<file path="src/rtl/uart_tx_arbiter.sv">
// Arbitrates the UART transmitter between a 2*DW ALU result and a DW register-file read, sending bytes LSB first.
// Optional feature: define UART_ARB_RR_EN for round-robin arbitration (default: fixed priority ALU > RF).
module uart_tx_arbiter #(
  parameter int unsigned DATA_WIDTH = 8,
  parameter int unsigned START_TO   = 4,
  parameter int unsigned MAX_RETRY  = 3
) (
  input  logic                      CLK,
  input  logic                      RST,
  input  logic                      alu_valid,
  input  logic [2*DATA_WIDTH-1:0]   alu_data,
  output logic                      alu_ready,
  input  logic                      rf_valid,
  input  logic [DATA_WIDTH-1:0]     rf_data,
  output logic                      rf_ready,
  input  logic                      tx_busy,
  output logic                      tx_valid,
  output logic [DATA_WIDTH-1:0]     tx_data,
  output logic                      grant_src,
  output logic                      active,
  output logic                      tx_err
);

  localparam int unsigned DW = DATA_WIDTH;
  localparam int unsigned WW = 2 * DATA_WIDTH;
  localparam int unsigned TW = $clog2(START_TO + 1);
  localparam int unsigned RW = (MAX_RETRY < 1) ? 1 : $clog2(MAX_RETRY + 1);

  typedef enum logic [1:0] {IDLE, ISSUE, WAIT_START, WAIT_DONE} state_t;

  state_t         state_q, state_d;
  logic [WW-1:0]  shreg_q;
  logic [1:0]     byte_cnt_q;
  logic [1:0]     nbytes_q;
  logic [RW-1:0]  retry_q;
  logic [TW-1:0]  tmo_q;
  logic           alu_pick;
  logic           accept;
  logic           retry;
  logic           abandon;
  logic           byte_done;
  logic           last_byte;

`ifdef UART_ARB_RR_EN
  // rr_ptr_q = 1 favours ALU on a tie; flips to the loser after every accept.
  logic rr_ptr_q;
  assign alu_pick = alu_valid && (!rf_valid || rr_ptr_q);

  always_ff @(posedge CLK) begin
    if (RST) begin
      rr_ptr_q <= 1'b1;
    end else if (accept) begin
      rr_ptr_q <= !alu_pick;
    end
  end
`else
  assign alu_pick = alu_valid;
`endif

  assign tx_data = shreg_q[DW-1:0];

  // FSM state register.
  always_ff @(posedge CLK) begin
    if (RST) begin
      state_q <= IDLE;
    end else begin
      state_q <= state_d;
    end
  end

  // Next state, accept strobes and datapath controls.
  always_comb begin
    state_d   = state_q;
    alu_ready = 1'b0;
    rf_ready  = 1'b0;
    accept    = 1'b0;
    retry     = 1'b0;
    abandon   = 1'b0;
    byte_done = 1'b0;
    last_byte = ((byte_cnt_q + 2'd1) == nbytes_q);
    case (state_q)
      IDLE: begin
        if (!RST && !tx_busy && (alu_valid || rf_valid)) begin
          accept    = 1'b1;
          alu_ready = alu_pick;
          rf_ready  = !alu_pick;
          state_d   = ISSUE;
        end
      end
      ISSUE: state_d = WAIT_START;
      WAIT_START: begin
        if (tx_busy) begin
          state_d = WAIT_DONE;
        end else if (tmo_q == TW'(START_TO - 2)) begin
          if (retry_q < RW'(MAX_RETRY)) begin
            retry   = 1'b1;
            state_d = ISSUE;
          end else begin
            abandon   = 1'b1;
            byte_done = 1'b1;
            state_d   = last_byte ? IDLE : ISSUE;
          end
        end
      end
      WAIT_DONE: begin
        if (!tx_busy) begin
          byte_done = 1'b1;
          state_d   = last_byte ? IDLE : ISSUE;
        end
      end
      default: state_d = IDLE;
    endcase
  end

  // Datapath and registered outputs.
  always_ff @(posedge CLK) begin
    if (RST) begin
      shreg_q    <= '0;
      byte_cnt_q <= '0;
      nbytes_q   <= '0;
      retry_q    <= '0;
      tmo_q      <= '0;
      tx_valid   <= 1'b0;
      active     <= 1'b0;
      grant_src  <= 1'b0;
      tx_err     <= 1'b0;
    end else begin
      tx_valid <= (state_d == ISSUE);
      active   <= (state_d != IDLE);
      if (accept) begin
        shreg_q    <= alu_pick ? alu_data : WW'(rf_data);
        nbytes_q   <= alu_pick ? 2'd2 : 2'd1;
        byte_cnt_q <= '0;
        retry_q    <= '0;
        grant_src  <= alu_pick;
      end
      // Pulses land START_TO cycles apart when the transmitter never answers.
      if (state_q == ISSUE) begin
        tmo_q <= '0;
      end else if (state_q == WAIT_START) begin
        tmo_q <= tmo_q + TW'(1);
      end
      if (retry) begin
        retry_q <= retry_q + RW'(1);
      end
      if (abandon) begin
        tx_err <= 1'b1;
      end
      if (byte_done) begin
        shreg_q    <= shreg_q >> DW;
        byte_cnt_q <= byte_cnt_q + 2'd1;
        retry_q    <= '0;
      end
    end
  end

endmodule
</file>
<file path="config.mk">
export PLATFORM = asap7
export DESIGN_NAME = uart_tx_arbiter
export DESIGN_NICKNAME = d
export VERILOG_FILES = /design/src/rtl/uart_tx_arbiter.sv
export SDC_FILE = /design/constraint.sdc
export NUM_CORES = 1
export LEC_CHECK = 0
export ABC_AREA = 1
export ABC_CLOCK_PERIOD_IN_PS = 196
export BUFFER_PORTS_ARGS = -buffer_cell BUFx2_ASAP7_75t_R
export CORE_ASPECT_RATIO = 0.8
export CORE_MARGIN = 1
export CORE_UTILIZATION = 45
export CORNER = TC
export CTS_BUF_LIST = BUFx8_ASAP7_75t_R
export CTS_CLUSTER_SIZE = 20
export DETAILED_ROUTE_END_ITERATION = 6
export PLACE_DENSITY = 0.7
export SKIP_LAST_GASP = 1
export SLEW_MARGIN = 5
export SYNTH_ARGS = -nofsm -noshare
export SYNTH_HDL_FRONTEND = slang
export SYNTH_SLANG_ARGS = --single-unit
export TNS_END_PERCENT = 20
</file>
<file path="constraint.sdc">
# times in ps, capacitances in fF
create_clock -name CLK -period 196 [get_ports CLK]
set_input_delay 19.6 -clock CLK [delete_from_list [all_inputs] [get_ports CLK]]
set_output_delay 19.6 -clock CLK [all_outputs]
set_load 1 [all_outputs]
</file>
# == Word-level counts from Yosys, hierarchy flattened ==
# Index checks and enable logic that the tools add are counted.
# word_totals
in_bits,29
word_cells,63
output_inout_bits,14
ff_bits,31
# classes
eq_ne,6
n_mux,30
n_reduce_logical,12
add_sub_neg,3
magnitude_cmp,1
# op_table
cell,count
1-bit 2-to-1 mux,17
16-bit 2-to-1 mux,1
2-bit 2-to-1 mux,8
8-bit 2-to-1 mux,2
2-bit case mux with 4 select lines,1
2-bit nonzero test,3
2-bit by 1-bit adder with 2-bit output (second input constant),2
2-bit by 1-bit equality test with 1-bit output (second input constant),2
2-bit equality test (second input constant),2
2-bit OR reduction,2
3-bit by 1-bit adder with 3-bit output (second input constant),1
3-bit by 2-bit equality test with 1-bit output (second input constant),1
1-bit logical NOT,3
2-bit equality test,1
1-bit logical AND,2
2-bit logical NOT,1
2-bit < comparator (second input constant),1
1-bit case mux with 2 select lines,1
1-bit logical OR,1

# == Depth between registers and ports, before layout ==
# Gate-level depths: netlist (run 1).
# logic_depth
word_depth,8
mapped_depth,8
depth_no_buf,7

# == Least setup slack after synthesis (run 1) ==
# No wires, ideal clock.
# synth_timing
path_type,reg2reg
startpoint,register tmo_q[1]
endpoint,register retry_q[0]
slack_ps,-26.9
arrival_time_ps,201.8
n_path_buf,1
stages_incl_launch_ff,8
t_required_ps,174.9
setup_ps,21.1
period_less_slack_ps,222.9
path_cell_list,DFFHQNx1 -> INVx1 -> AND3x4 -> NAND2x2 -> AOI21x1 -> OR2x2 -> BUFx6f -> AOI21x1
# synth_via
elab_chain_len,5
word_cells_on_any_way,10
cone_classes,eq/ne (1); mux (7); reduce/logical (2)
# synth_lines
item,line,text
"start, declared",36,logic [TW-1:0] tmo_q;
"start signal, assigned",141,tmo_q <= tmo_q + TW'(1);
3-bit by 2-bit equality test with 1-bit output *,94,end else if (tmo_q == TW'(START_TO - 2)) begin
1-bit 2-to-1 mux,94,
1-bit 2-to-1 mux,92,if (tx_busy) begin
1-bit case mux with 2 select lines / 1-bit 2-to-1 mux (equally long branches),81,case (state_q)
"2-bit OR reduction (no line), or another cell as far along",--,
"end signal, assigned",144,retry_q <= retry_q + RW'(1);
"end, declared",35,logic [RW-1:0] retry_q;
# Every way passes the cells marked *; elsewhere a longest branch is shown, timed or not.
# A chain may end at the register's enable or synchronous reset.

# == Final worst setup path (run 1) ==
# layout_timing
startpoint,register state_q[0]
endpoint,output rf_ready
# layout_via
elab_chain_len,2
# layout_lines
item,line,text
"start, declared",31,"state_t state_q, state_d;"
"start signal, assigned",67,state_q <= state_d;
2-bit logical NOT,81,
1-bit 2-to-1 mux,81,
"end, declared",15,"output logic rf_ready,"
# Every way passes these cells.

==> results of run 1 <==
==> cell type report <==
| type | instances | share of cell area |
|---|---|---|
| Timing Repair Buffer | 84 | 0.208 |
| Clock buffer | 6 | 0.0313 |
| Sequential cell | 30 | 0.261 |
| Multi-Input combinational cell | 123 | 0.401 |
| Inverter | 40 | 0.0531 |
| Tap cell | 48 | 0.0418 |
| Clock inverter | 2 | 0.00304 |
==> cell usage after synthesis, types with 6 or more instances <==
| library cell | number |
|---|---|
| AND2x2 | 20 |
| AO21x1 | 12 |
| AOI21x1 | 24 |
| AOI22x1 | 8 |
| BUFx2 | 10 |
| DFFHQNx1 | 30 |
| INVx1 | 38 |
| NAND2x1 | 19 |
| NOR2x1 | 9 |
| NOR2x2 | 10 |
| OAI21x1 | 6 |
==> stage by stage <==
step	hold WS [ps]	worst slack [ps]	cell area (sq um)
final	11.4	-50.1	33.5
after global routing	11.7	-56.1	33.5
after CTS	11.3	-51.6	33.5
after detailed placement	44.5	-24.5	31.4
after global placement	44.5	-22.1	31.4
after floorplan	25.7	-22.8	25.4
==> cells by family after synthesis <==
logic type	count (synthesis)	share of synthesized area
flops	30	0.346
simple gates	69	0.276
xor+xnor	2	0.0127
buf+inv	56	0.127
compound gates	52	0.238
==> tightest hold or removal path: cells and delay by family <==
family / cells / cell delay, ps
AOI/OAI and AO/OA: 1 / 10
and+or+nand+nor: 1 / 8
buffers and inverters: 2 / 33
==> state kept, by name (all words and copies together), names as in the netlist, 2 cells and up <==
name,cells
state_q,2
byte_cnt_q,2
shreg_q,16
retry_q,2
tmo_q,3
==> final timing paths <==
check               startpoint           to  slack (ps)
setup reg to reg    state_q[0]   shreg_q[0]         -26
hold / removal    alu_data[15]  shreg_q[15]          11
hold reg to reg    nbytes_q[0]  nbytes_q[0]          66
setup / recovery    state_q[0]     rf_ready         -50
==> layout by cell type (no fill, tap or decap), types with 6 or more instances in the layout <==
cell type	instances
NOR2x1	9
NOR2x2	10
INVx1	39
BUFx2	49
AND2x2	19
AOI22x1	8
BUFx3	29
BUFx8	6
DFFHQNx1	30
NAND2x1	18
OAI21x1	6
AO21x1	12
AOI21x1	24
BUFx6f	6
==> metal layers <==
layer / routed length, um / part of all wire / vias to the layer above / track usage
M2: 188 / 0.41 / 953 / 0.153
M6: 0 / 0 / 0 / 0
M3: 204 / 0.44 / 82 / 0.118
M1: - / - / 787 / -
M4: 32 / 0.069 / 38 / 0.0244
M5: 39 / 0.084 / 0 / 0.0328
M7: 0 / 0 / - / 0
==> power by group through the flow <==
| stage | clock (mW) | combinational [mW] | sequential (mW) |
|---|---|---|---|
| 2_1_floorplan | 0 | 0.0578 | 0.202 |
| 3_3_place_gp | 0 | 0.0871 | 0.202 |
| 3_5_place_dp | 0 | 0.0874 | 0.202 |
| 4_1_cts | 0.172 | 0.0933 | 0.197 |
| 5_1_grt | 0.178 | 0.0972 | 0.197 |
| 6_report | 0.170 | 0.0926 | 0.197 |
==> what timing repair did <==
action                                  in CTS  in global routing
gates resized for setup                      5                  1
endpoints found under the setup margin      30                 30
hold buffers                                 8                  0
setup buffers                                2                  0
endpoints found under the hold margin        8                  0
pin swaps                                    2                  2
==> impl_metrics.tcl, run 1 <==
set metrics [dict create \
    synth_area_sq_um 25.3 \
    initial_utilization 0.469 \
    power.total_uw 459 \
    boundaryPins 43 \
    path_clk_slew_ps 14 \
    p_sw_uw 113 \
    dr.pass1.iters 2 \
    rsz0062_at_grt "true" \
    max_cap_violations 0 \
    fill_cells 316 \
    ys_types 23 \
    maxSlewViolCount 0 \
    internal_power_uw 346 \
    synth_fp_nets 238 \
    grt_pass1_wl_um 772 \
    syn_inst 209 \
    ys.flop_type "DFFHQNx1" \
    setup_viol 29 \
    grt_max_degree 13 \
    end_kind "primary output" \
    drtAntennaViolNets 0 \
    numCtsBuffers 5 \
    route.detailed.drc 0 \
    overflow 0 \
    multi_input_area_sq_um 13.5 \
    fin_ws_ps -50.1 \
    max_slew_margin 0.779 \
    worstPathArrival_ps 226 \
    clock.fmax_mhz 4060 \
    syn-mean-instance-area_sq_um 0.121 \
    power-per-cell-area_mw_per_mm2 13700 \
    port-buffer-count 42 \
    fin_crit_sh 1.26 \
    clockBufferDepth 2 \
    worst_path_most_repeated_cell "NAND2x2" \
    ys_seq_elements 30 \
    via_count 1860 \
    ir_worst_vdd_uv 4750 \
    power_frac_comb 0.202 \
    cts_max_level 2 \
    max_stage_delay_ps 56 \
    cts-root-buf "BUFx8" \
    dp_hpwl_um 371 \
    die_w_um 10.4 \
    p_seq_frac 0.428 \
    p_clk_frac 0.370 \
    slowest_stage "DFFHQNx1" \
    critPathKind "reg -> out" \
    synth_area_leaders "DFFHQNx1, AOI21x1, AND2x2, INVx1, NAND2x1" \
    clock_sink_count 30 \
    critPathLaunchType "register" \
    ys_seq_area_frac 0.346 \
    tns_ps -578 \
    async_reset_ff_frac 0 \
    finalWeightedCongestion 0.517 \
    cpLargestDelayFamily "simple AND/OR/NAND/NOR gates" \
    syn2layout_area_growth_pct 32.7 \
    r2r_cells 8 \
    hold_class "in -> reg" \
    grt_pass1_vias 1823 \
    grt_usage 0.0669 \
    hold_viol 0 \
    crit_required_ps 176 \
    die-area_sq_um 90.3 \
    totalWireLength_um 464 \
    cts_tree "built" \
    wire_per_inst_um 1.39 \
    violations "negative setup slack" \
    post-route-util 0.622 \
    die-height_um 8.70 \
    p_sw_frac 0.246 \
    worstPathCellList "AND2x4, NAND2x2, NOR2x2, BUFx6f, NAND2x2, INVx1, BUFx3" \
    whs_path_depth 4 \
    core_sq_um 53.9 \
    leakage_nw 33.7 \
    outcome "finished with violations" \
    drt_iter0_drc 8 \
    fin_crit_ps 246 \
    yosys_warnings 1 \
    nets 313 \
    crit_cells 7 \
    viasPerCell 5.59 \
    yosysTopAreaCell "DFFHQNx1" \
    ff_latch_area_sq_um 8.75 \
    critPathBufInv 3 \
    fin_cells 333 \
    place_inst 315 \
    placementRows 24 \
    crit_fanout 5 \
    diodes 0 \
    drive_gt1_frac 0.470 \
    worstMarginPinSlew_ps 70.6 \
    fin_skew_ps 1.85 \
    yosys.area.top_type_share 0.346 \
    insertion_delay_ps 46 \
]
(Power assumes the default switching activity.)
==> run 2: changes to the inputs <==
- ABC_CLOCK_PERIOD_IN_PS: 196 -> 305
- PLACE_DENSITY: 0.7 -> 0.67
- SLEW_MARGIN: 5 -> unset
- clock period: 196 -> 305 ps (I/O delays scaled with it)
==> run 2 against run 1 <==
  * The run now ends clean
  * Die area stayed put
  * Flip-flop and latch count stayed put
  * Utilization is 7.3 points lower
  * Hold slack worse by 6.9 ps
  * Register-to-register slack better by 65 ps
  * Combinational power is 50% lower
  * Largest power group unchanged
==> impl_metrics.tcl, run 2 (synthesis gave the netlist of run 1 again) <==
set metrics [dict create \
    outcome "complete, no violations" \
    top_regs "shreg_q (16), tmo_q (3)" \
    cts-root-buf "BUFx8" \
    clockBufferDepth 2 \
    cts_max_level 2 \
    r2r_end "retry_q[1]" \
    mostFrequentLayoutCell "BUFx2" \
    end_kind "primary output" \
    whs_path_depth 3 \
    crit_required_ps 275 \
    fin_crit_ps 290 \
    p_sw_frac 0.260 \
    boundaryPins 43 \
    worstPathArrival_ps 260 \
    multi_input_area_sq_um 13.4 \
    rsz0062_at_grt "false" \
    ff_latch_area_sq_um 8.75 \
    wire_per_inst_um 1.46 \
    p_seq_frac 0.463 \
    ir_worst_vdd_uv 2940 \
    largest_reg_flops 16 \
    cts_hold_buf 0 \
    path_clk_slew_ps 14 \
    route.detailed.drc 0 \
    p_clk_frac 0.369 \
    power_frac_comb 0.168 \
    crit_fanout 14 \
    fill_cells 311 \
    dr.pass1.iters 2 \
    initial_utilization 0.469 \
    grt_use_m4 0.0253 \
    p_sw_uw 71.0 \
    diodes 0 \
    nets 273 \
    syn2layout_area_growth_pct 17.0 \
    totalWireLength_um 427 \
    grt_pass1_wl_um 726 \
    grt_usage 0.0636 \
    mostFrequentLayoutCells "BUFx2, INVx1, DFFHQNx1" \
    drive_gt1_frac 0.376 \
    grt_util_m2 0.145 \
    critPathKind "reg -> out" \
    cts_setup_buffers 0 \
    placementRows 24 \
    fin_crit_sh 0.952 \
    drtAntennaViolNets 0 \
    viasPerCell 5.65 \
    hold_class "in -> reg" \
    insertion_delay_ps 46 \
    port-buffer-count 42 \
    min_from "alu_data[14]" \
    clock.fmax_mhz 3440 \
    via_count 1656 \
    numCtsBuffers 5 \
    power-per-cell-area_mw_per_mm2 9250 \
    die_w_um 10.4 \
    maxSlewViolCount 0 \
    power.total_uw 273 \
    setup_viol 0 \
    max_slew_margin 0.716 \
    r2r_cells 6 \
    overflow 0 \
    r2r-start "tmo_q[1]" \
    grt_max_degree 15 \
    die-area_sq_um 90.3 \
    hold_end "shreg_q[14]" \
    worstMarginPinSlew_ps 90.9 \
    max_cap_violations 0 \
    use_m3 0.112 \
    fin_skew_ps 1.45 \
    internal_power_uw 202 \
    grt_pass1_vias 1655 \
    grt.busiest_layer "M2" \
    die-height_um 8.70 \
    cts_tree "built" \
    leakage_nw 26.7 \
    clock_sink_count 30 \
    core_sq_um 53.9 \
    top_register "shreg_q" \
    r2r_slack_ps 39 \
    dp_hpwl_um 335 \
    finalWeightedCongestion 0.509 \
    critPathLaunchType "register" \
    hold_viol 0 \
    drt_iter0_drc 39 \
    tns_ps 0 \
]
==> run 2: changes by cell type in the layout (fill, tap and decap cells not counted) <==
cell     delta
AND2x4      +1
AND2x6      -1
INVx1       +1
INVx2       -1
NAND2x1     +1
INVx3       +1
BUFx2       -7
BUFx6f      -6
BUFx8       -1
BUFx3      -27
NAND2x2     -1
==> run 2: power groups by stage <==
stage	registers [mW]	clock network, mW	logic [mW]
2_1_floorplan	0.130	0	0.0366
3_3_place_gp	0.130	0	0.0464
3_5_place_dp	0.130	0	0.0462
4_1_cts	0.127	0.102	0.0465
5_1_grt	0.127	0.105	0.0489
6_report	0.127	0.101	0.0460
==> run 2: area by class of cell <==
type                    instances  share of cell area
multi-input cells             123               0.452
flip-flops and latches         30               0.296
repair buffers                 44               0.109
inverters                      40              0.0602
well taps                      48              0.0473
clock buffers                   5              0.0296
clock inverters                 3             0.00542
==> run 2: per-stage QoR <==
stage               std cells  setup slack (ps)  area [sq um]  hold slack, ps  utilization
global route              293              4.46          29.6            4.63        0.549
detailed placement        285              41.7          28.5            55.3        0.528
CTS                       293              13.9          29.6            4.80        0.549
finish                    293              14.6          29.6            4.53        0.549
global placement          285              45.0          28.5            55.3        0.528
floorplan                 209              82.1          25.3            36.6            -
==> run 2: what timing repair did <==
action	in CTS	in global routing
setup endpoints to repair	1	0
hold endpoints to repair	0	0
resized for setup	1	0
==> run 2: worst max-delay path, stage by stage (launching register included) <==
cell and delay [ps]:
DFFHQNx1 69, AND2x4 32, NAND2x2 12, NOR2x2 31
AND2x4 41, BUFx2 26
==> run 2: worst max-delay path by stage <==
stage	slack (ps)	start	endpoint
after CTS	14	state_q[1]	alu_ready
after global placement	45	state_q[1]	retry_q[0]
after global routing	4	state_q[1]	alu_ready
after floorplan	82	tmo_q[1]	retry_q[0]
final	15	state_q[1]	alu_ready
after detailed placement	42	tmo_q[1]	retry_q[1]
==> run 2: routing by layer <==
| metal | vias to the layer above | routed length, um | share of wire |
|---|---|---|---|
| M1 | 707 | - | - |
| M2 | 845 | 189 | 0.44 |
| M3 | 70 | 183 | 0.43 |
| M4 | 34 | 26 | 0.061 |
| M5 | 0 | 27 | 0.063 |
| M6 | 0 | 0 | 0 |
| M7 | - | 0 | 0 |
